### src/rtl/rvga_mem_arbiter_pkg.sv
// rvga_mem_arbiter_pkg
//   Shared rvga types for the backing-memory arbiter: word/cacheline widths,
//   FSM state and owner enums, the latched memory request record, and the
//   line-alignment helper.
//   Ports: none (package).
package rvga_mem_arbiter_pkg;

  typedef logic [31:0]  rvga_word;
  typedef logic [127:0] rvga_cacheline;

  typedef enum logic [1:0] {
    e_rvga_arb_idle  = 2'd0,
    e_rvga_arb_issue = 2'd1,
    e_rvga_arb_wait  = 2'd2,
    e_rvga_arb_resp  = 2'd3
  } rvga_arb_state_e;

  typedef enum logic {
    e_rvga_arb_ic = 1'b0,
    e_rvga_arb_dc = 1'b1
  } rvga_arb_owner_e;

  typedef struct packed {
    logic          w;
    rvga_word      addr;
    rvga_cacheline data;
  } rvga_mem_req;

  localparam int unsigned rvga_line_offset_lp = 4;

  // Memory only understands whole lines, so the byte offset is dropped.
  function automatic rvga_word rvga_line_align(input rvga_word addr);
    return {addr[31:rvga_line_offset_lp], {rvga_line_offset_lp{1'b0}}};
  endfunction

endpackage

### src/rtl/rvga_mem_arbiter_if.sv
// rvga_mem_arbiter_if
//   Bundles the icache, dcache and memory handshakes seen by the arbiter.
//   slave  : arbiter view (drives *_ready_o, *_v_o, *_data_o, mem_*_o).
//   master : environment view (caches and memory model).
//   Signals: ic_v_i/ic_ready_o/ic_addr_i, ic_v_o/ic_yumi_i/ic_data_o,
//            dc_v_i/dc_ready_o/dc_w_i/dc_addr_i/dc_data_i,
//            dc_v_o/dc_yumi_i/dc_data_o,
//            mem_v_o/mem_ready_i/mem_w_o/mem_addr_o/mem_data_o,
//            mem_v_i/mem_yumi_o/mem_data_i.
interface rvga_mem_arbiter_if import rvga_mem_arbiter_pkg::*; ();

  logic          ic_v_i;
  logic          ic_ready_o;
  rvga_word      ic_addr_i;
  logic          ic_v_o;
  logic          ic_yumi_i;
  rvga_cacheline ic_data_o;

  logic          dc_v_i;
  logic          dc_ready_o;
  logic          dc_w_i;
  rvga_word      dc_addr_i;
  rvga_cacheline dc_data_i;
  logic          dc_v_o;
  logic          dc_yumi_i;
  rvga_cacheline dc_data_o;

  logic          mem_v_o;
  logic          mem_ready_i;
  logic          mem_w_o;
  rvga_word      mem_addr_o;
  rvga_cacheline mem_data_o;
  logic          mem_v_i;
  logic          mem_yumi_o;
  rvga_cacheline mem_data_i;

  modport slave (
    input  ic_v_i, ic_addr_i, ic_yumi_i,
    output ic_ready_o, ic_v_o, ic_data_o,
    input  dc_v_i, dc_w_i, dc_addr_i, dc_data_i, dc_yumi_i,
    output dc_ready_o, dc_v_o, dc_data_o,
    output mem_v_o, mem_w_o, mem_addr_o, mem_data_o, mem_yumi_o,
    input  mem_ready_i, mem_v_i, mem_data_i
  );

  modport master (
    output ic_v_i, ic_addr_i, ic_yumi_i,
    input  ic_ready_o, ic_v_o, ic_data_o,
    output dc_v_i, dc_w_i, dc_addr_i, dc_data_i, dc_yumi_i,
    input  dc_ready_o, dc_v_o, dc_data_o,
    input  mem_v_o, mem_w_o, mem_addr_o, mem_data_o, mem_yumi_o,
    output mem_ready_i, mem_v_i, mem_data_i
  );

endinterface

### src/rtl/rvga_mem_arbiter_rr_arb2.sv
// rvga_rr_arb2
//   Two-input grant logic for icache/dcache with a last-grant register.
//   Ports: clk_i, reset_i (async, active high); ic_v_i, dc_v_i request valids;
//          en_i pulses on an accepted request and updates last_grant_r;
//          ic_grant_o, dc_grant_o grants (caller qualifies with its idle state).
//   Each grant looks only at the other requester's valid, so a requester's
//   ready never depends on its own valid.
module rvga_rr_arb2 import rvga_mem_arbiter_pkg::*; #(
  parameter bit dc_priority_p = 1'b0
) (
  input  logic clk_i,
  input  logic reset_i,
  input  logic ic_v_i,
  input  logic dc_v_i,
  input  logic en_i,
  output logic ic_grant_o,
  output logic dc_grant_o
);

  rvga_arb_owner_e last_grant_r;
  logic            dc_wins_tie;

  always_comb begin
    dc_wins_tie = dc_priority_p ? 1'b1 : (last_grant_r == e_rvga_arb_ic);
    ic_grant_o  = ~dc_v_i | ~dc_wins_tie;
    dc_grant_o  = ~ic_v_i |  dc_wins_tie;
  end

  always_ff @(posedge clk_i or posedge reset_i) begin
    if (reset_i) begin
      last_grant_r <= e_rvga_arb_ic;
    end else if (en_i) begin
      last_grant_r <= (dc_v_i & dc_grant_o) ? e_rvga_arb_dc : e_rvga_arb_ic;
    end
  end

endmodule

### src/rtl/rvga_mem_arbiter.sv
// rvga_mem_arbiter
//   Shares one cacheline memory port between icache (read) and dcache
//   (read/write), one transaction at a time: accept, issue, wait, return.
//   Ports: clk_i, reset_i (async, active high); bus (rvga_mem_arbiter_if.slave)
//          carrying the icache, dcache and memory handshakes.
//   Parameter dc_priority_p: 0 = round-robin on ties, 1 = dcache wins ties.
//
//   state | meaning
//   IDLE  | ready offered to the arbitration winner, waiting for an accept
//   ISSUE | mem_v_o held with the latched request until mem_ready_i
//   WAIT  | mem_yumi_o held until mem_v_i, response line captured
//   RESP  | owner's *_v_o held with the captured line until its yumi
module rvga_mem_arbiter import rvga_mem_arbiter_pkg::*; #(
  parameter bit dc_priority_p = 1'b0
) (
  input logic               clk_i,
  input logic               reset_i,
  rvga_mem_arbiter_if.slave bus
);

  rvga_arb_state_e state_r, state_n;
  rvga_arb_owner_e owner_r;
  rvga_mem_req     req_r;
  rvga_cacheline   resp_r;

  logic ic_grant, dc_grant;
  logic idle, ic_accept, dc_accept, accept, resp_done;
  logic mem_v, mem_yumi, ic_v, dc_v;
  logic unused_addr_bits;

  rvga_rr_arb2 #(.dc_priority_p(dc_priority_p)) arb (
    .clk_i      (clk_i),
    .reset_i    (reset_i),
    .ic_v_i     (bus.ic_v_i),
    .dc_v_i     (bus.dc_v_i),
    .en_i       (accept),
    .ic_grant_o (ic_grant),
    .dc_grant_o (dc_grant)
  );

  assign idle           = (state_r == e_rvga_arb_idle);
  assign bus.ic_ready_o = idle & ic_grant;
  assign bus.dc_ready_o = idle & dc_grant;
  assign ic_accept      = bus.ic_v_i & bus.ic_ready_o;
  assign dc_accept      = bus.dc_v_i & bus.dc_ready_o;
  assign accept         = ic_accept | dc_accept;
  assign resp_done      = (owner_r == e_rvga_arb_dc) ? bus.dc_yumi_i : bus.ic_yumi_i;

  // Byte offsets never reach memory.
  assign unused_addr_bits = ^{bus.ic_addr_i[3:0], bus.dc_addr_i[3:0]};

  always_ff @(posedge clk_i or posedge reset_i) begin
    if (reset_i) begin
      state_r <= e_rvga_arb_idle;
    end else begin
      state_r <= state_n;
    end
  end

  always_comb begin
    state_n  = state_r;
    mem_v    = 1'b0;
    mem_yumi = 1'b0;
    ic_v     = 1'b0;
    dc_v     = 1'b0;
    case (state_r)
      e_rvga_arb_idle: begin
        if (accept) state_n = e_rvga_arb_issue;
      end
      e_rvga_arb_issue: begin
        mem_v = 1'b1;
        if (bus.mem_ready_i) state_n = e_rvga_arb_wait;
      end
      e_rvga_arb_wait: begin
        mem_yumi = 1'b1;
        if (bus.mem_v_i) state_n = e_rvga_arb_resp;
      end
      e_rvga_arb_resp: begin
        ic_v = (owner_r == e_rvga_arb_ic);
        dc_v = (owner_r == e_rvga_arb_dc);
        if (resp_done) state_n = e_rvga_arb_idle;
      end
      default: state_n = e_rvga_arb_idle;
    endcase
  end

  // Request is latched at accept so mem_* never sees the cache inputs
  // combinationally; the response line is registered for the same reason.
  always_ff @(posedge clk_i or posedge reset_i) begin
    if (reset_i) begin
      owner_r <= e_rvga_arb_ic;
      req_r   <= '0;
      resp_r  <= '0;
    end else begin
      if (ic_accept) begin
        owner_r    <= e_rvga_arb_ic;
        req_r.w    <= 1'b0;
        req_r.addr <= rvga_line_align(bus.ic_addr_i);
        req_r.data <= '0;
      end else if (dc_accept) begin
        owner_r    <= e_rvga_arb_dc;
        req_r.w    <= bus.dc_w_i;
        req_r.addr <= rvga_line_align(bus.dc_addr_i);
        req_r.data <= bus.dc_data_i;
      end
      if ((state_r == e_rvga_arb_wait) && bus.mem_v_i) begin
        resp_r <= bus.mem_data_i;
      end
    end
  end

  assign bus.mem_v_o    = mem_v;
  assign bus.mem_yumi_o = mem_yumi;
  assign bus.mem_w_o    = req_r.w;
  assign bus.mem_addr_o = req_r.addr;
  assign bus.mem_data_o = req_r.data;
  assign bus.ic_v_o     = ic_v;
  assign bus.dc_v_o     = dc_v;
  assign bus.ic_data_o  = resp_r;
  assign bus.dc_data_o  = resp_r;

endmodule

### src/flat_wrapper.sv
// flat-port wrapper written by rule: the top's interface ports become plain ports
module rvga_mem_arbiter_flat import rvga_mem_arbiter_pkg::*;
#(
  parameter bit dc_priority_p = 1'b0
)
  (clk_i, reset_i, bus_ic_v_i, bus_ic_addr_i, bus_ic_yumi_i, bus_ic_ready_o, bus_ic_v_o, bus_ic_data_o, bus_dc_v_i, bus_dc_w_i, bus_dc_addr_i, bus_dc_data_i, bus_dc_yumi_i, bus_dc_ready_o, bus_dc_v_o, bus_dc_data_o, bus_mem_v_o, bus_mem_w_o, bus_mem_addr_o, bus_mem_data_o, bus_mem_yumi_o, bus_mem_ready_i, bus_mem_v_i, bus_mem_data_i);
  rvga_mem_arbiter_if bus_i ();
  input logic clk_i;
  input logic reset_i;
  input wire logic [$bits(bus_i.ic_v_i)-1:0] bus_ic_v_i;
  input wire logic [$bits(bus_i.ic_addr_i)-1:0] bus_ic_addr_i;
  input wire logic [$bits(bus_i.ic_yumi_i)-1:0] bus_ic_yumi_i;
  output wire logic [$bits(bus_i.ic_ready_o)-1:0] bus_ic_ready_o;
  output wire logic [$bits(bus_i.ic_v_o)-1:0] bus_ic_v_o;
  output wire logic [$bits(bus_i.ic_data_o)-1:0] bus_ic_data_o;
  input wire logic [$bits(bus_i.dc_v_i)-1:0] bus_dc_v_i;
  input wire logic [$bits(bus_i.dc_w_i)-1:0] bus_dc_w_i;
  input wire logic [$bits(bus_i.dc_addr_i)-1:0] bus_dc_addr_i;
  input wire logic [$bits(bus_i.dc_data_i)-1:0] bus_dc_data_i;
  input wire logic [$bits(bus_i.dc_yumi_i)-1:0] bus_dc_yumi_i;
  output wire logic [$bits(bus_i.dc_ready_o)-1:0] bus_dc_ready_o;
  output wire logic [$bits(bus_i.dc_v_o)-1:0] bus_dc_v_o;
  output wire logic [$bits(bus_i.dc_data_o)-1:0] bus_dc_data_o;
  output wire logic [$bits(bus_i.mem_v_o)-1:0] bus_mem_v_o;
  output wire logic [$bits(bus_i.mem_w_o)-1:0] bus_mem_w_o;
  output wire logic [$bits(bus_i.mem_addr_o)-1:0] bus_mem_addr_o;
  output wire logic [$bits(bus_i.mem_data_o)-1:0] bus_mem_data_o;
  output wire logic [$bits(bus_i.mem_yumi_o)-1:0] bus_mem_yumi_o;
  input wire logic [$bits(bus_i.mem_ready_i)-1:0] bus_mem_ready_i;
  input wire logic [$bits(bus_i.mem_v_i)-1:0] bus_mem_v_i;
  input wire logic [$bits(bus_i.mem_data_i)-1:0] bus_mem_data_i;
  assign bus_i.ic_v_i = bus_ic_v_i;
  assign bus_i.ic_addr_i = bus_ic_addr_i;
  assign bus_i.ic_yumi_i = bus_ic_yumi_i;
  assign bus_ic_ready_o = bus_i.ic_ready_o;
  assign bus_ic_v_o = bus_i.ic_v_o;
  assign bus_ic_data_o = bus_i.ic_data_o;
  assign bus_i.dc_v_i = bus_dc_v_i;
  assign bus_i.dc_w_i = bus_dc_w_i;
  assign bus_i.dc_addr_i = bus_dc_addr_i;
  assign bus_i.dc_data_i = bus_dc_data_i;
  assign bus_i.dc_yumi_i = bus_dc_yumi_i;
  assign bus_dc_ready_o = bus_i.dc_ready_o;
  assign bus_dc_v_o = bus_i.dc_v_o;
  assign bus_dc_data_o = bus_i.dc_data_o;
  assign bus_mem_v_o = bus_i.mem_v_o;
  assign bus_mem_w_o = bus_i.mem_w_o;
  assign bus_mem_addr_o = bus_i.mem_addr_o;
  assign bus_mem_data_o = bus_i.mem_data_o;
  assign bus_mem_yumi_o = bus_i.mem_yumi_o;
  assign bus_i.mem_ready_i = bus_mem_ready_i;
  assign bus_i.mem_v_i = bus_mem_v_i;
  assign bus_i.mem_data_i = bus_mem_data_i;
  rvga_mem_arbiter #(.dc_priority_p(dc_priority_p)) u_core (.clk_i(clk_i), .reset_i(reset_i), .bus(bus_i));
endmodule
### config.mk
export PLATFORM = ihp-sg13g2
export DESIGN_NAME = rvga_mem_arbiter_flat
export DESIGN_NICKNAME = d
export VERILOG_FILES = /design/src/rtl/rvga_mem_arbiter_pkg.sv /design/src/rtl/rvga_mem_arbiter_if.sv /design/src/rtl/rvga_mem_arbiter_rr_arb2.sv /design/src/rtl/rvga_mem_arbiter.sv /design/src/flat_wrapper.sv
export SDC_FILE = /design/constraint.sdc
export NUM_CORES = 1
export LEC_CHECK = 0
export BUFFER_PORTS_ARGS = -buffer_cell sg13g2_buf_2
export CORE_ASPECT_RATIO = 1.2
export CORE_MARGIN = 22
export CORE_UTILIZATION = 42
export DETAILED_ROUTE_END_ITERATION = 7
export GPL_TIMING_DRIVEN = 0
export PLACE_DENSITY = 0.78
export REMOVE_ABC_BUFFERS = 1
export SETUP_SLACK_MARGIN = 0.15
export SYNTH_ARGS = -nofsm -noshare
export SYNTH_HDL_FRONTEND = slang
export SYNTH_SLANG_ARGS = --single-unit
### constraint.sdc
create_clock -name clk_i -period 7.5 [get_ports clk_i]
set_input_delay 0.75 -clock clk_i [delete_from_list [all_inputs] [get_ports clk_i]]
set_output_delay 0.75 -clock clk_i [all_outputs]
set_load 0.02 [all_outputs]
### ihp-sg13g2_excerpts/config.mk
# Some lines of ihp-sg13g2/config.mk
# The design's config.mk overrides what is set with ?=.
export DONT_USE_CELLS += \
sg13g2_lgcp_1 \
sg13g2_sighold \
sg13g2_slgcp_1 \
sg13g2_dfrbp_2
export CORE_MARGIN ?= 17.5
export PLACE_DENSITY ?= 0.65
export MIN_ROUTING_LAYER    ?= Metal2
export MAX_ROUTING_LAYER    ?= Metal5
### ihp-sg13g2_excerpts/tech.lef
# Some lines of ihp-sg13g2/lef/sg13g2_tech.lef
LAYER Metal2
  TYPE ROUTING ;
  DIRECTION VERTICAL ;
  PITCH 0.48 ;
  WIDTH 0.20 ;
END Metal2
LAYER Metal3
  TYPE ROUTING ;
  DIRECTION HORIZONTAL ;
  PITCH 0.42 ;
  WIDTH 0.20 ;
END Metal3
LAYER Metal4
  TYPE ROUTING ;
  DIRECTION VERTICAL ;
  PITCH 0.48 ;
  WIDTH 0.20 ;
END Metal4
LAYER Metal5
  TYPE ROUTING ;
  DIRECTION HORIZONTAL ;
  PITCH 0.42 ;
  WIDTH 0.20 ;
END Metal5
# Some lines of ihp-sg13g2/lef/sg13g2_stdcell.lef
SITE CoreSite
  CLASS CORE ;
  SIZE 0.48 BY 3.78 ;
END CoreSite
### ihp-sg13g2_excerpts/setRC.tcl
# Some lines of ihp-sg13g2/setRC.tcl
# kohm/um and pF/um, for estimates until the routed wires are extracted.
set_layer_rc -layer Metal2 -resistance 2.53519E-03 -capacitance 1.69121E-04
set_layer_rc -layer Metal3 -resistance 1.54329E-03 -capacitance 1.82832E-04
set_layer_rc -layer Metal4 -resistance 6.31424E-04 -capacitance 1.66454E-04
set_layer_rc -layer Metal5 -resistance 6.84051E-04 -capacitance 8.57431E-05
set_wire_rc -signal -resistance 2.07259E-03 -capacitance 1.73072E-04
set_wire_rc -clock -resistance 2.48603E-03 -capacitance 1.44812E-04
### ihp-sg13g2_excerpts/cells.lib
/* Excerpt of the cell library that the flow read, with its values unchanged. It holds, for a
   selection of cell families, the type with the most instances after synthesis (run 1). Some cells
   of the worst setup path after layout (run 1) are included. Some of that path's arcs have their
   delay table, with only the index points near the path's slews and loads. Other cells, attributes
   and tables are omitted. */
/* ihp-sg13g2/lib/sg13g2_stdcell_typ_1p20V_25C.lib */
library (sg13g2_stdcell_typ_1p20V_25C) {
  delay_model : table_lookup;
  capacitive_load_unit (1,pf);
  leakage_power_unit : "1pW";
  time_unit : "1ns";
  voltage_unit : "1V";
  nom_temperature : 25;
  nom_voltage : 1.2;
  operating_conditions (sg13g2_stdcell_typ_1p20V_25C) {
    process : 1;
    temperature : 25;
    voltage : 1.2;
  }
  lu_table_template (TIMING_DELAY_7x7ds1) {
    variable_1 : input_net_transition;
    variable_2 : total_output_net_capacitance;
  }
  cell (sg13g2_and2_1) {
    area : 9.072;
    pin (X) {
      direction : "output";
      function : "(A*B)";
      timing () {
        related_pin : "B";
        timing_sense : positive_unate;
        timing_type : combinational;
        cell_rise (TIMING_DELAY_7x7ds1) {
          index_1 ("0.0186, 0.0966");
          index_2 ("0.0234, 0.039");
          values ( \
            "0.139707, 0.183297", \
            "0.171414, 0.21506" \
          );
        }
      }
    }
    pin (A) {
      direction : "input";
      capacitance : 0.00254256;
    }
    pin (B) {
      direction : "input";
      capacitance : 0.00253612;
    }
  }
  cell (sg13g2_buf_1) {
    area : 7.2576;
    cell_leakage_power : 110.317;
    pin (X) {
      direction : "output";
      function : "A";
      timing () {
        related_pin : "A";
        timing_sense : positive_unate;
        timing_type : combinational;
        cell_rise (TIMING_DELAY_7x7ds1) {
          index_1 ("0.0966, 0.174, 0.3294");
          index_2 ("0.001, 0.0234, 0.039, 0.0648, 0.108");
          values ( \
            "0.0829743, 0.149228, 0.192875, 0.26469, 0.385024", \
            "0.103788, 0.170779, 0.214343, 0.286279, 0.406452", \
            "0.132908, 0.202704, 0.246186, 0.317797, 0.437829" \
          );
        }
      }
    }
    pin (A) {
      direction : "input";
      capacitance : 0.00226339;
    }
  }
  cell (sg13g2_buf_2) {
    area : 9.072;
    pin (X) {
      direction : "output";
      function : "A";
      timing () {
        related_pin : "A";
        timing_sense : positive_unate;
        timing_type : combinational;
        cell_rise (TIMING_DELAY_7x7ds1) {
          index_1 ("0.0186, 0.0966, 0.174");
          index_2 ("0.001, 0.0468");
          values ( \
            "0.0560683, 0.126202", \
            "0.0935084, 0.164723", \
            "0.117733, 0.190429" \
          );
        }
        cell_fall (TIMING_DELAY_7x7ds1) {
          index_1 ("0.0186, 0.0966");
          index_2 ("0.001, 0.0468, 0.078");
          values ( \
            "0.0610477, 0.122568, 0.157706", \
            "0.0973287, 0.160149, 0.195372" \
          );
        }
      }
    }
    pin (A) {
      direction : "input";
      capacitance : 0.00261926;
    }
  }
  cell (sg13g2_dfrbpq_1) {
    area : 48.9888;
    cell_leakage_power : 510.516;
    pin (Q) {
      direction : "output";
      function : "IQ";
    }
    pin (CLK) {
      direction : "input";
      capacitance : 0.00276968;
    }
    pin (D) {
      direction : "input";
      capacitance : 0.00141962;
    }
    pin (RESET_B) {
      direction : "input";
      capacitance : 0.00508666;
    }
    ff (IQ,IQN) {
      clear : "RESET_B'";
      clocked_on : "CLK";
      next_state : "D";
    }
  }
  cell (sg13g2_nor2_1) {
    area : 7.2576;
    pin (Y) {
      direction : "output";
      function : "!(A+B)";
      timing () {
        related_pin : "B";
        timing_sense : negative_unate;
        timing_type : combinational;
        cell_fall (TIMING_DELAY_7x7ds1) {
          index_1 ("0.174, 0.3294");
          index_2 ("0.001, 0.0234, 0.039");
          values ( \
            "0.0545436, 0.154157, 0.198188", \
            "0.0688692, 0.205559, 0.262306" \
          );
        }
      }
    }
    pin (A) {
      direction : "input";
      capacitance : 0.00304068;
    }
    pin (B) {
      direction : "input";
      capacitance : 0.00291906;
    }
  }
  cell (sg13g2_nor4_1) {
    area : 10.8864;
    cell_leakage_power : 99.7618;
    pin (Y) {
      direction : "output";
      function : "!(A+B+C+D)";
    }
    pin (A) {
      direction : "input";
      capacitance : 0.00298675;
    }
    pin (B) {
      direction : "input";
      capacitance : 0.003003;
    }
    pin (C) {
      direction : "input";
      capacitance : 0.00297233;
    }
    pin (D) {
      direction : "input";
      capacitance : 0.00283259;
    }
  }
}
; ---- Yosys cells after proc, flatten, opt, wreduce, memory -nomap -nowiden
; Index checks and enable logic that the tools add are counted.
[classes]
n_eq_ne = 7
n_mux = 15
n_bitwise = 12
n_reduce_logical = 4
[ops]
columns = operator, n
row1 = two-way mux 161 bit, 2
row2 = two-way mux 1 bit, 8
row3 = two-way mux 2 bit, 4
row4 = case mux 2 bit (4 select lines), 1
row5 = "!= test 2 bit, second input constant", 3
row6 = AND 1 bit, 5
row7 = "equality test 2 bit, second input constant", 2
row8 = inverter 1 bit, 4
row9 = AND reduction 4 bit, 1
row10 = bitwise OR 1 bit, 3
row11 = "equality test 2 x 1 -> 1 bit, second input constant", 1
row12 = zero test 2 bit, 1
row13 = "!= test 2 x 1 -> 1 bit, second input constant", 1
row14 = nonzero test 2 bit, 1
row15 = logical AND 1 bit, 1
[totals]
register_bits = 293
in_bits = 329
output_inout_bits = 423
elab_cells = 45

; ---- Longest topological paths before layout
; Gate-level depths: netlist (run 1).
[logic_depth]
word_depth = 7
depth_mapped = 8
depth_no_buf = 3

; ---- Modules after synthesis
; From an unflattened synthesis (run 1), not the netlist that was laid out.
[unflattened]
cells_unflattened = 1167
area_unflattened_um2 = 23097.3
[modules_own_cells]
columns = module, n_inst, cells_per_inst, area_each_um2, seq_area_each_um2
row1 = rvga_mem_arbiter, 1, 1160, 22992.0, 14108.8
row2 = rvga_rr_arb2, 1, 7, 105.2, 49.0

; ---- Worst setup path after synthesis (run 1)
; Ideal clock, no wire load.
[synth_path]
path_type = input to output
startpoint = input port bus_ic_v_i
endpoint = output port bus_dc_ready_o
t_arrival_ns = 1.195
required_ns = 6.750
slack_ns = 5.555
cell_stages = 4
n_path_buf = 2
cell_sequence = and2_1 > buf_4 > buf_1 > nor2_1
[synth_between]
elab_chain_cells = 3
[synth_rtl]
columns = element, line
row1 = start: declaration, flat_wrapper.sv:10  ; input wire logic [$bits(bus_i.ic_v_i)-1:0] bus_ic_v_i;
row2 = inverter 1 bit, rvga_mem_arbiter_rr_arb2.sv:26  ; dc_grant_o = ~ic_v_i | dc_wins_tie;
row3 = bitwise OR 1 bit, rvga_mem_arbiter_rr_arb2.sv:26
row4 = AND 1 bit, rvga_mem_arbiter.sv:43  ; assign bus.dc_ready_o = idle & dc_grant;
row5 = end: declaration, flat_wrapper.sv:21  ; output wire logic [$bits(bus_i.dc_ready_o)-1:0] bus_dc_ready_o;
; Every way passes these cells.

; ---- Worst setup path in the final report (run 1)
; Ends and elaborated chain as after synthesis.

; ---- Use of the excerpt's cells after synthesis (run 1)
[synth_cells_by_type]
columns = lib_cell, n, total_area_um2
row1 = dfrbpq_1, 289, 14157.8
row2 = buf_1, 171, 1241.0
row3 = nor4_1, 142, 1545.9
row4 = nor2_1, 73, 529.8
row5 = buf_2, 36, 326.6
row6 = and2_1, 3, 27.2
row7 = types not in the excerpt (21), 547, 6330.4
row8 = total, 1261, 24158.7

; ---- Worst setup path after layout (run 1), arc by arc
; With extracted wires. A load is pins plus wire; the timer also models wire resistance, so a delay can differ from the table's value at that load.
[layout_path_start]
path_type = input to output
port_arrival_ns = 0.7500
[layout_path_arcs]
columns = lib_cell, arc, edge_in_out, input_wire_delay_ns, input_transition_ns, fanout, load_pF, arc_delay_ns
row1 = buf_2, A->X, rise->rise, 0.0005, 0.0010, 5, 0.0206, 0.0774
row2 = and2_1, B->X, rise->rise, 0.0003, 0.0512, 3, 0.0299, 0.1706
row3 = buf_1, A->X, rise->rise, 0.0005, 0.1292, 8, 0.0486, 0.2279
row4 = buf_1, A->X, rise->rise, 0.0010, 0.2029, 6, 0.0302, 0.1953
row5 = buf_1, A->X, rise->rise, 0.0005, 0.1295, 8, 0.0419, 0.2095
row6 = nor2_1, B->Y, rise->fall, 0.0011, 0.1759, 1, 0.0033, 0.0651
row7 = buf_2, A->X, fall->fall, 0.0000, 0.0524, 1, 0.0230, 0.1064
[layout_capture]
t_arrival_ns = 1.8065
required_ns = 6.7500
slack_ns = 4.9435

==> flow_summary.ini, run 1 <==
[timing]
rsz0062_at_grt = false
fmax_mhz = 391.2
maxSlewViolCount = 0
fin_skew_ns = 0.01397
min_period_over_period_pct = 34.09
worstMarginPinSlew_ns = 0.2659
maxSlewHeadroom_pct = 89.40
period_needed_ns = 2.557
tns_ns = 0
hold_ws_ns = 0.2893
hold_viol = 0
drv_fanout = 0
setup_viol = 0

[grt]
antenna_found_initial = 0
grt-ovfl-total = 0
grt_usage_pct = 12.97
grt_pass1_wl_um = 115500
grt_max_degree = 9
grt_pass1_vias = 13260

[pwr]
p_comb_share_pct = 35.4
pwr-share-seq_pct = 46.4
ir_drop_mv = 3.783
clockPowerShare_pct = 18.2
p_int_w = 0.004969
sw_frac_of_total_pct = 32.66
p_switching_w = 0.002411
p_leak_nw = 1801
powerDensity_mw_per_mm2 = 228.3

[layout]
drive_above_1_share_pct = 39.11
utilization_pct = 56.76
layout.cell_area.non_filler_mm2 = 0.03233
final_nets = 2356
syn2layout_area_growth_pct = 33.84
n_antenna_cell = 0

[clock_network]
cts_sinks = 289
clk_pin_slew_worst_paths_ns = 0.02
cts_setup_buffers = 0
clk_latency_ns = 0.33
holdBufCountCts = 0
cts_buffer_depth = 3
cts_max_level = 3
cts_inserted_buffers = 46
root_buffer = buf_8
ctsResizeCount = 0
cts_tree = built

[synth]
synth-xor-area-share_pct = 0
synth_compound_area_share_pct = 7.811
ys.flop_type = dfrbpq_1
ys_ff_latch = 289
netlist.area_leader.share_pct = 58.60
syn_avg_cell_area_um2 = 19.16
ys_top_cells_by_count = dfrbpq_1, buf_1, nor4_1
synth-simple-area-share_pct = 11.87
yosysMostFrequentCell = dfrbpq_1
synth_comb_area_leader = simple AND/OR/NAND/NOR gates
seq_area_frac_synth_pct = 58.60
synth_area_leaders = dfrbpq_1, mux2_1, nor4_1
yosys.area.top_type = dfrbpq_1
synthMuxAreaShare_pct = 9.839
yosysWarnings = 1
synth_area_mm2 = 0.02416
yosysUniqueCellTypes = 27
synthCells = 1261

[placement]
dp_hpwl_um = 68930
gp_congestion = 0.6424
io_buffers = 739
placed_area_mm2 = 0.03026

[run]
drv_cap = 0

[min_path]
min_path_type = flip-flop to flip-flop

[drt]
routed.top_layer = Metal5
drt-initial-drc-count = 886
vias = 12980
drtAntennaViolNets = 0
wl_metal3_um = 37640
drcViolationCount = 0
detail_route.first_pass.iterations = 5
routed_via_density = 6.393
wl_metal2_um = 41250
wl_um = 83440
wl_per_cell_um = 41.10
metal4_length_um = 4408

[die]
die_x_um = 262.9
ioPinCount = 752
tap_cells = 0
core_area_mm2 = 0.05696
initial_core_util_pct = 42.41
die-area_mm2 = 0.08065
die_h_um = 306.7
rows = 69

[critical_path]
crit_arrival_ns = 1.81
worstPathRequired_ns = 6.75
critPathMaxStageDelay_ns = 0.23
crit_type = input port to output pin
cpMostUsedCell = buf_1
critical_path.endpoint_type = output pin
cp_max_fo = 8
critPathLaunchType = input port
crit_path_top_delay_cell = buf_1
crit_chain = buf_2 > and2_1 > buf_1 > buf_1 > buf_1 > nor2_1 > buf_2

[run_status]
status = complete, no violations
## cell families after synthesis
family                 Yosys count
buffers and inverters          361
AO/OA/AOI/OAI                  190
multiplexers                   131
other                            1
flip-flops                     289
AND/OR/NAND/NOR                289
## cells in the final DEF, fill, tap and decap left out, drive strengths merged
| cell | netlist | final |
|---|---|---|
| a221oi | 28 | 28 |
| nor3 | 2 | 2 |
| tielo | 1 | 4 |
| nand4 | 58 | 58 |
| nand2 | 2 | 2 |
| o21ai | 59 | 59 |
| dfrbpq | 289 | 289 |
| or2 | 3 | 3 |
| nand3 | 1 | 1 |
| a21oi | 100 | 100 |
| nor2b | 1 | 1 |
| inv | 118 | 119 |
| buf | 243 | 1008 |
| mux2 | 131 | 131 |
| nand2b | 1 | 1 |
| and3 | 2 | 2 |
| and2 | 3 | 3 |
| a21o | 3 | 3 |
| nor4 | 142 | 142 |
| nor2 | 74 | 74 |
## per-layer routing
metal	GRT usage [%]	vias to the layer above
Metal4	0.9049	11
Metal5	0.04699	-
Metal2	31.67	6360
Metal3	20.52	532
Metal1	-	6075
## power groups by stage
| stage | logic [W] | registers (W) | clock network, W |
|---|---|---|---|
| floorplan | 0.000871 | 0.00394 | 0 |
| global placement | 0.00266 | 0.00345 | 0 |
| detailed placement | 0.00260 | 0.00342 | 0 |
| CTS | 0.00262 | 0.00342 | 0.00134 |
| global route | 0.00277 | 0.00348 | 0.00139 |
| finish | 0.00261 | 0.00342 | 0.00135 |
## registers in the layout (all words and copies together) (netlist names)
register and cells:
u_core.bus.dc_data_o 128, u_core.bus.mem_data_o 128, u_core.bus.mem_addr_o 28, u_core.state_r 2, u_core.arb.last_grant_r 1, u_core.bus.mem_w_o 1, u_core.owner_r 1
## per-stage QoR
| stage | power, W | cells | setup slack, ns |
|---|---|---|---|
| finish | 0.007382 | 2030 | 4.943 |
| global route | 0.007645 | 2030 | 4.778 |
| CTS | 0.007380 | 2030 | 4.904 |
| detailed placement | 0.006025 | 1979 | 4.805 |
| global placement | 0.006110 | 1760 | -0.2813 |
| floorplan | 0.004810 | 1021 | 1.666 |
## area by class of cell
cell class | instances | area [µm²]
Tie cell | 4 | 29.03
Timing Repair Buffer | 958 | 8294
Clock buffer | 50 | 2072
Fill cell | 2916 | 24630
Multi-Input combinational cell | 610 | 7132
Clock inverter | 1 | 5.443
Sequential cell | 289 | 14160
Inverter | 118 | 644.1
## final timing paths
| check | startpoint | end | slack (ns) | cells past startpoint |
|---|---|---|---|---|
| worst min register to register | u_core.bus.mem_addr_o[8] | u_core.bus.mem_addr_o[8] | 0.29 | 2 |
| worst min-delay path | u_core.bus.mem_addr_o[8] | u_core.bus.mem_addr_o[8] | 0.29 | 2 |
| worst max-delay path | bus_ic_v_i | bus_dc_ready_o | 4.94 | 7 |
| worst max register to register | u_core.state_r[0] | u_core.bus.mem_data_o[56] | 5.04 | 11 |
| max in group asynchronous | reset_i | u_core.bus.mem_addr_o[14] | 5.64 | 7 |
| min in group asynchronous | reset_i | u_core.bus.mem_data_o[69] | 0.90 | 3 |
## critical path: cells and delay by family
family	cells	cell delay [ns]
buffers and inverters	5	0.83
and+or+nand+nor	2	0.24
Power figures use the tool's default switching activity.
==> run 2, diff against run 1 <==
--- a/config.mk
+++ b/config.mk
@@ -5,13 +5,14 @@
 export SDC_FILE = /design/constraint.sdc
 export NUM_CORES = 1
 export LEC_CHECK = 0
+export ABC_AREA = 1
 export BUFFER_PORTS_ARGS = -buffer_cell sg13g2_buf_2
 export CORE_ASPECT_RATIO = 1.2
 export CORE_MARGIN = 22
 export CORE_UTILIZATION = 42
 export DETAILED_ROUTE_END_ITERATION = 7
 export GPL_TIMING_DRIVEN = 0
-export PLACE_DENSITY = 0.78
+export PLACE_DENSITY = 0.83
 export REMOVE_ABC_BUFFERS = 1
 export SETUP_SLACK_MARGIN = 0.15
 export SYNTH_ARGS = -nofsm -noshare
==> constraint.sdc (replaced) <==
create_clock -name clk_i -period 2.1 [get_ports clk_i]
set_input_delay 0.21 -clock clk_i [delete_from_list [all_inputs] [get_ports clk_i]]
set_output_delay 0.21 -clock clk_i [all_outputs]
set_load 0.02 [all_outputs]
==> flow_summary.ini, run 2 <==
[grt]
grt_pass1_wl_um = 98850
grt-ovfl-total = 0
grt_max_degree = 9
grt_pass1_vias = 11150
antenna_found_initial = 0
grt_usage_pct = 11.88

[min_path]
holdPathEnd = u_core.bus.mem_data_o[21]
hold_path_depth = 3
min_path_type = input port to flip-flop
hold_start = bus_dc_data_i[21]

[pwr]
sw_frac_of_total_pct = 31.14
ir_drop_mv = 12.01
p_comb_share_pct = 34.0
p_leak_nw = 1665
clockPowerShare_pct = 18.4
p_int_w = 0.01782
p_switching_w = 0.008062
powerDensity_mw_per_mm2 = 852.7
pwr-share-seq_pct = 47.5
report.power.total_w = 0.02589

[synth]
syn_avg_cell_area_um2 = 19.72
synth-xor-area-share_pct = 0
synth-simple-area-share_pct = 9.255
yosysMostFrequentCell = dfrbpq_1
synthCells = 1141
yosysWarnings = 1
netlist.area_leader.share_pct = 62.91
synth_compound_area_share_pct = 5.329
ys_ff_latch = 289
ys_top_cells_by_count = dfrbpq_1, inv_1, nand2_1
yosysUniqueCellTypes = 21
synth_area_mm2 = 0.02251
synth_area_leaders = dfrbpq_1, mux2_1, o21ai_1
yosys.area.top_type = dfrbpq_1
synth_comb_area_leader = buffers and inverters
synthMuxAreaShare_pct = 10.32
seq_area_frac_synth_pct = 62.91
ys.flop_type = dfrbpq_1

[die]
die_x_um = 255.3
rows = 66
initial_core_util_pct = 42.71
tap_cells = 0
die_h_um = 297.6
core_area_mm2 = 0.05269
ioPinCount = 752
die-area_mm2 = 0.07598

[timing]
maxSlewViolCount = 0
period_needed_ns = 1.772
drv_fanout = 0
worstMarginPinSlew_ns = 0.2617
fin_ws_ns = 0.3282
setup_viol = 0
min_period_over_period_pct = 84.37
maxSlewHeadroom_pct = 89.56
rsz0062_at_grt = false
fin_skew_ns = 0.01109
tns_ns = 0
hold_viol = 0
fmax_mhz = 564.4

[critical_path]
r2r-end = u_core.bus.dc_data_o[79]
r2r-start = u_core.state_r[1]
critPathLaunchType = flip-flop
reg2reg_depth = 9
cp_max_fo = 8
crit_arrival_ns = 1.95
critical_path.endpoint_type = flip-flop
worstPathRequired_ns = 2.28
rrSetupSlack_ns = 0.33
crit_type = flip-flop to flip-flop

[clock_network]
root_buffer = buf_8
cts_buffer_depth = 3
clk_pin_slew_worst_paths_ns = 0.03
cts_inserted_buffers = 46
cts_max_level = 3
cts_tree = built
cts_sinks = 289
clk_latency_ns = 0.31

[layout]
final_nets = 2209
layout.cell_area.non_filler_mm2 = 0.03036
layout_commonest_cell = buf_2
stdcell_count = 1883
n_antenna_cell = 0
drive_above_1_share_pct = 43.55
syn2layout_area_growth_pct = 34.89
final_cell_mix = buf_2, dfrbpq_1, inv_1

[placement]
placed_area_mm2 = 0.02823
dp_slack_ns = -0.01019
gp_congestion = 0.6637
dp_cells = 1831
dp_hpwl_um = 59210
io_buffers = 739

[drt]
wl_metal3_um = 31830
drtAntennaViolNets = 0
wl_um = 71350
detail_route.first_pass.iterations = 4
vias = 10580
routed_via_density = 5.620
wl_metal2_um = 37860
drcViolationCount = 0
metal4_length_um = 1654
wl_per_cell_um = 37.89
drt-initial-drc-count = 660

[run]
drv_cap = 0

[run_status]
status = complete, no violations
[run 2: cell count changes after synthesis, sizes merged, moves of 21 or more]
| cell | change |
|---|---|
| nor3 | +29 |
| nand2 | +137 |
| a21oi | -100 |
| a221oi | -28 |
| nor4 | -142 |
| buf | -57 |
| nand4 | -58 |
| o21ai | +72 |
| inv | +21 |
[run 2: layer usage]
layer | vias up | share of wire (%) | global-route usage (%)
Metal1 | 5213 | - | -
Metal2 | 5126 | 53 | 30.08
Metal5 | - | 0 | 0
Metal3 | 243 | 45 | 18.50
Metal4 | 0 | 2.3 | 0.1538
[run 2: worst max-delay path by stage]
stage	startpoint	end	slack, ns	cells after the start
after floorplan	reset_i	u_core.arb.last_grant_r	-3.19	1
after global placement	reset_i	u_core.bus.mem_data_o[23]	-5.09	2
after detailed placement	u_core.state_r[0]	u_core.bus.mem_data_o[72]	-0.01	11
after CTS	u_core.state_r[0]	u_core.bus.mem_addr_o[18]	0.16	11
after global routing	u_core.state_r[0]	u_core.bus.mem_addr_o[20]	0.15	11
final	u_core.state_r[1]	u_core.bus.dc_data_o[79]	0.33	9
[run 2: cells by family (layout without fill, tap and decap cells)]
group,count (synthesis),after routing
flops,289,289
compound gates,132,132
mux,128,128
simple gates,266,266
other cells,1,4
buf+inv,325,1064
[run 2: area by class of cell]
cell class	instances	area, µm²
clock buffer	50	2072
clock inverter	1	5.443
fill	2600	22330
inverter	139	758.4
multi-input combinational	526	5605
sequential	289	14160
tie	4	29.03
timing repair buffer	874	7731
[run 2: power groups by stage]
stage	Clock [W]	Combinational, W	Sequential, W
after global routing	0.00497	0.00936	0.0125
after floorplan	0	0.00287	0.0143
final	0.00477	0.00881	0.0123
after CTS	0.00479	0.00884	0.0123
after detailed placement	0	0.00876	0.0123
after global placement	0	0.00904	0.0124
[run 2: metrics by stage]
| step | util, % | hold slack [ns] |
|---|---|---|
| 6_report | 57.62 | 0.06618 |
| 5_1_grt | 57.62 | 0.03162 |
| 4_1_cts | 57.54 | 0.03636 |
| 3_5_place_dp | 53.57 | 0.2881 |
| 3_3_place_gp | 51.73 | 0.2860 |
| 2_1_floorplan | - | 0.2919 |
[run 2: critical path, cell delays in order, from the launching register on]
cell and delay [ns]:
dfrbpq_1 0.21, nor2b_2 0.11, nand2_1 0.05, buf_1 0.15
buf_1 0.17, buf_1 0.16, buf_1 0.17, buf_1 0.25
buf_2 0.21, mux2_1 0.19
[run 2: what timing repair did]
action,4_1_cts,5_1_grt
gates resized for setup,7,13
setup endpoints to repair,34,51
setup buffers,0,1
pin swaps,1,2
hold buffers,0,0
==> run 3, diff against run 2 <==
--- a/config.mk
+++ b/config.mk
@@ -12,7 +12,7 @@
 export CORE_UTILIZATION = 42
 export DETAILED_ROUTE_END_ITERATION = 7
 export GPL_TIMING_DRIVEN = 0
-export PLACE_DENSITY = 0.83
+export PLACE_DENSITY = 0.8
 export REMOVE_ABC_BUFFERS = 1
 export SETUP_SLACK_MARGIN = 0.15
 export SYNTH_ARGS = -nofsm -noshare
==> constraint.sdc (replaced) <==
create_clock -name clk_i -period 1.8 [get_ports clk_i]
set_input_delay 0.18 -clock clk_i [delete_from_list [all_inputs] [get_ports clk_i]]
set_output_delay 0.18 -clock clk_i [all_outputs]
set_load 0.02 [all_outputs]
==> flow_summary.ini, run 3 (synthesis results as in run 2) <==
[placement]
io_buffers = 739
gp_congestion = 0.6452
dp_cells = 1828
dp_hpwl_um = 59280
placed_area_mm2 = 0.02820

[die]
ioPinCount = 752
rows = 66
die_x_um = 255.3
tap_cells = 0
die-area_mm2 = 0.07598
initial_core_util_pct = 42.71
core_area_mm2 = 0.05269
die_h_um = 297.6

[critical_path]
critical_path.endpoint_type = flip-flop
critPathLaunchType = flip-flop
cp_max_fo = 8
crit_arrival_ns = 1.75
reg2reg_depth = 12
worstPathRequired_ns = 1.96
crit_type = flip-flop to flip-flop
r2r-start = u_core.state_r[0]
r2r-end = u_core.bus.mem_data_o[37]
rrSetupSlack_ns = 0.22

[timing]
fmax_mhz = 631.3
setup_viol = 0
hold_ws_ns = 0.03684
maxSlewViolCount = 0
rsz0062_at_grt = true
fin_skew_ns = 0.007623
period_needed_ns = 1.584
tns_ns = 0
hold_viol = 0
worstMarginPinSlew_ns = 0.2761
drv_fanout = 0
maxSlewHeadroom_pct = 88.99
min_period_over_period_pct = 88.00

[clock_network]
cts_sinks = 289
clk_latency_ns = 0.31
cts_inserted_buffers = 46
root_buffer = buf_8
clk_pin_slew_worst_paths_ns = 0.03
cts_max_level = 3
cts_tree = built
cts_buffer_depth = 3

[pwr]
ir_drop_mv = 7.309
p_switching_w = 0.009380
p_leak_nw = 1636
p_int_w = 0.02093
p_comb_share_pct = 34.2
powerDensity_mw_per_mm2 = 986.2
sw_frac_of_total_pct = 30.94
pwr-share-seq_pct = 47.4
clockPowerShare_pct = 18.4

[run_status]
status = complete, no violations

[grt]
grt_usage_pct = 11.75
grt-ovfl-total = 0
grt_max_degree = 9
grt_pass1_wl_um = 97260
antenna_found_initial = 0
grt_pass1_vias = 10930

[layout]
drive_above_1_share_pct = 44.81
stdcell_count = 1899
final_nets = 2225
utilization_pct = 58.34
final_cell_mix = buf_2, dfrbpq_1, inv_1
layout_commonest_cell = buf_2
layout.cell_area.non_filler_mm2 = 0.03074
syn2layout_area_growth_pct = 36.59
n_antenna_cell = 0

[min_path]
min_path_type = input port to flip-flop
hold_path_depth = 3
holdPathEnd = u_core.bus.mem_data_o[53]
hold_start = bus_dc_data_i[53]

[drt]
wl_um = 71310
drtAntennaViolNets = 0
detail_route.first_pass.iterations = 4
vias = 10560
wl_per_cell_um = 37.55
drcViolationCount = 0
drt-initial-drc-count = 603
routed_via_density = 5.560

[run]
drv_cap = 0
run 3: cell count changes in the layout (fill, tap and decap cells not counted), sizes merged:
cell	delta
buf	+10
dlygate4sd3	+6
run 3: through the flow:
step | power, W | worst slack (ns)
finish | 0.03032 | 0.2161
global route | 0.03144 | 0.09341
CTS | 0.03026 | 0.1543
detailed placement | 0.02455 | -0.4870
global placement | 0.02483 | -5.331
floorplan | 0.02002 | -3.464
run 3: layout make-up:
| type | instances | area [µm²] |
|---|---|---|
| Fill cell | 2653 | 21950 |
| Timing Repair Buffer | 890 | 8094 |
| Sequential cell | 289 | 14160 |
| Multi-Input combinational cell | 526 | 5619 |
| Tie cell | 4 | 29.03 |
| Clock buffer | 50 | 2072 |
| Clock inverter | 1 | 5.443 |
| Inverter | 139 | 758.4 |
run 3: worst max path at each step:
stage          slack, ns                         to         startpoint
2_1_floorplan      -3.46    u_core.arb.last_grant_r            reset_i
3_3_place_gp       -5.33  u_core.bus.mem_data_o[63]            reset_i
3_5_place_dp       -0.49  u_core.bus.mem_data_o[82]  u_core.state_r[0]
4_1_cts             0.15          u_core.state_r[0]  u_core.state_r[0]
5_1_grt             0.09  u_core.bus.mem_data_o[82]  u_core.state_r[0]
6_report            0.22  u_core.bus.mem_data_o[37]  u_core.state_r[0]
run 3: layer usage:
metal   wire length (µm)  share of wire (%)  up-vias  GRT usage, %
Metal1                 -                  -     5247             -
Metal4              1210                1.7        0        0.2905
Metal5                 0                  0        -             0
Metal3             32250                 45      161         18.66
Metal2             37850                 53     5150         29.17
run 3: repair_timing:
action,CTS,global route
hold buffers,0,6
resized for setup,40,32
pin swaps,2,4
setup endpoints to repair,163,127
hold endpoints to repair,0,6
cloned,0,0
setup buffers,10,4
run 3: worst max-delay path, stage by stage, from the launching register on:
cell      delay, ns
dfrbpq_2       0.20
nor2_2         0.10
nand3_1        0.10
buf_2          0.12
buf_4          0.11
buf_4          0.11
inv_2          0.03
buf_4          0.12
buf_1          0.13
buf_2          0.14
buf_2          0.14
nand2_1        0.08
o21ai_1        0.06
run 3: power by group through the flow:
stage	clock [W]	combinational, W	sequential [W]
finish	0.00558	0.0104	0.0144
global route	0.00582	0.0110	0.0146
CTS	0.00560	0.0103	0.0144
detailed placement	0	0.0102	0.0144
global placement	0	0.0103	0.0145
floorplan	0	0.00331	0.0167
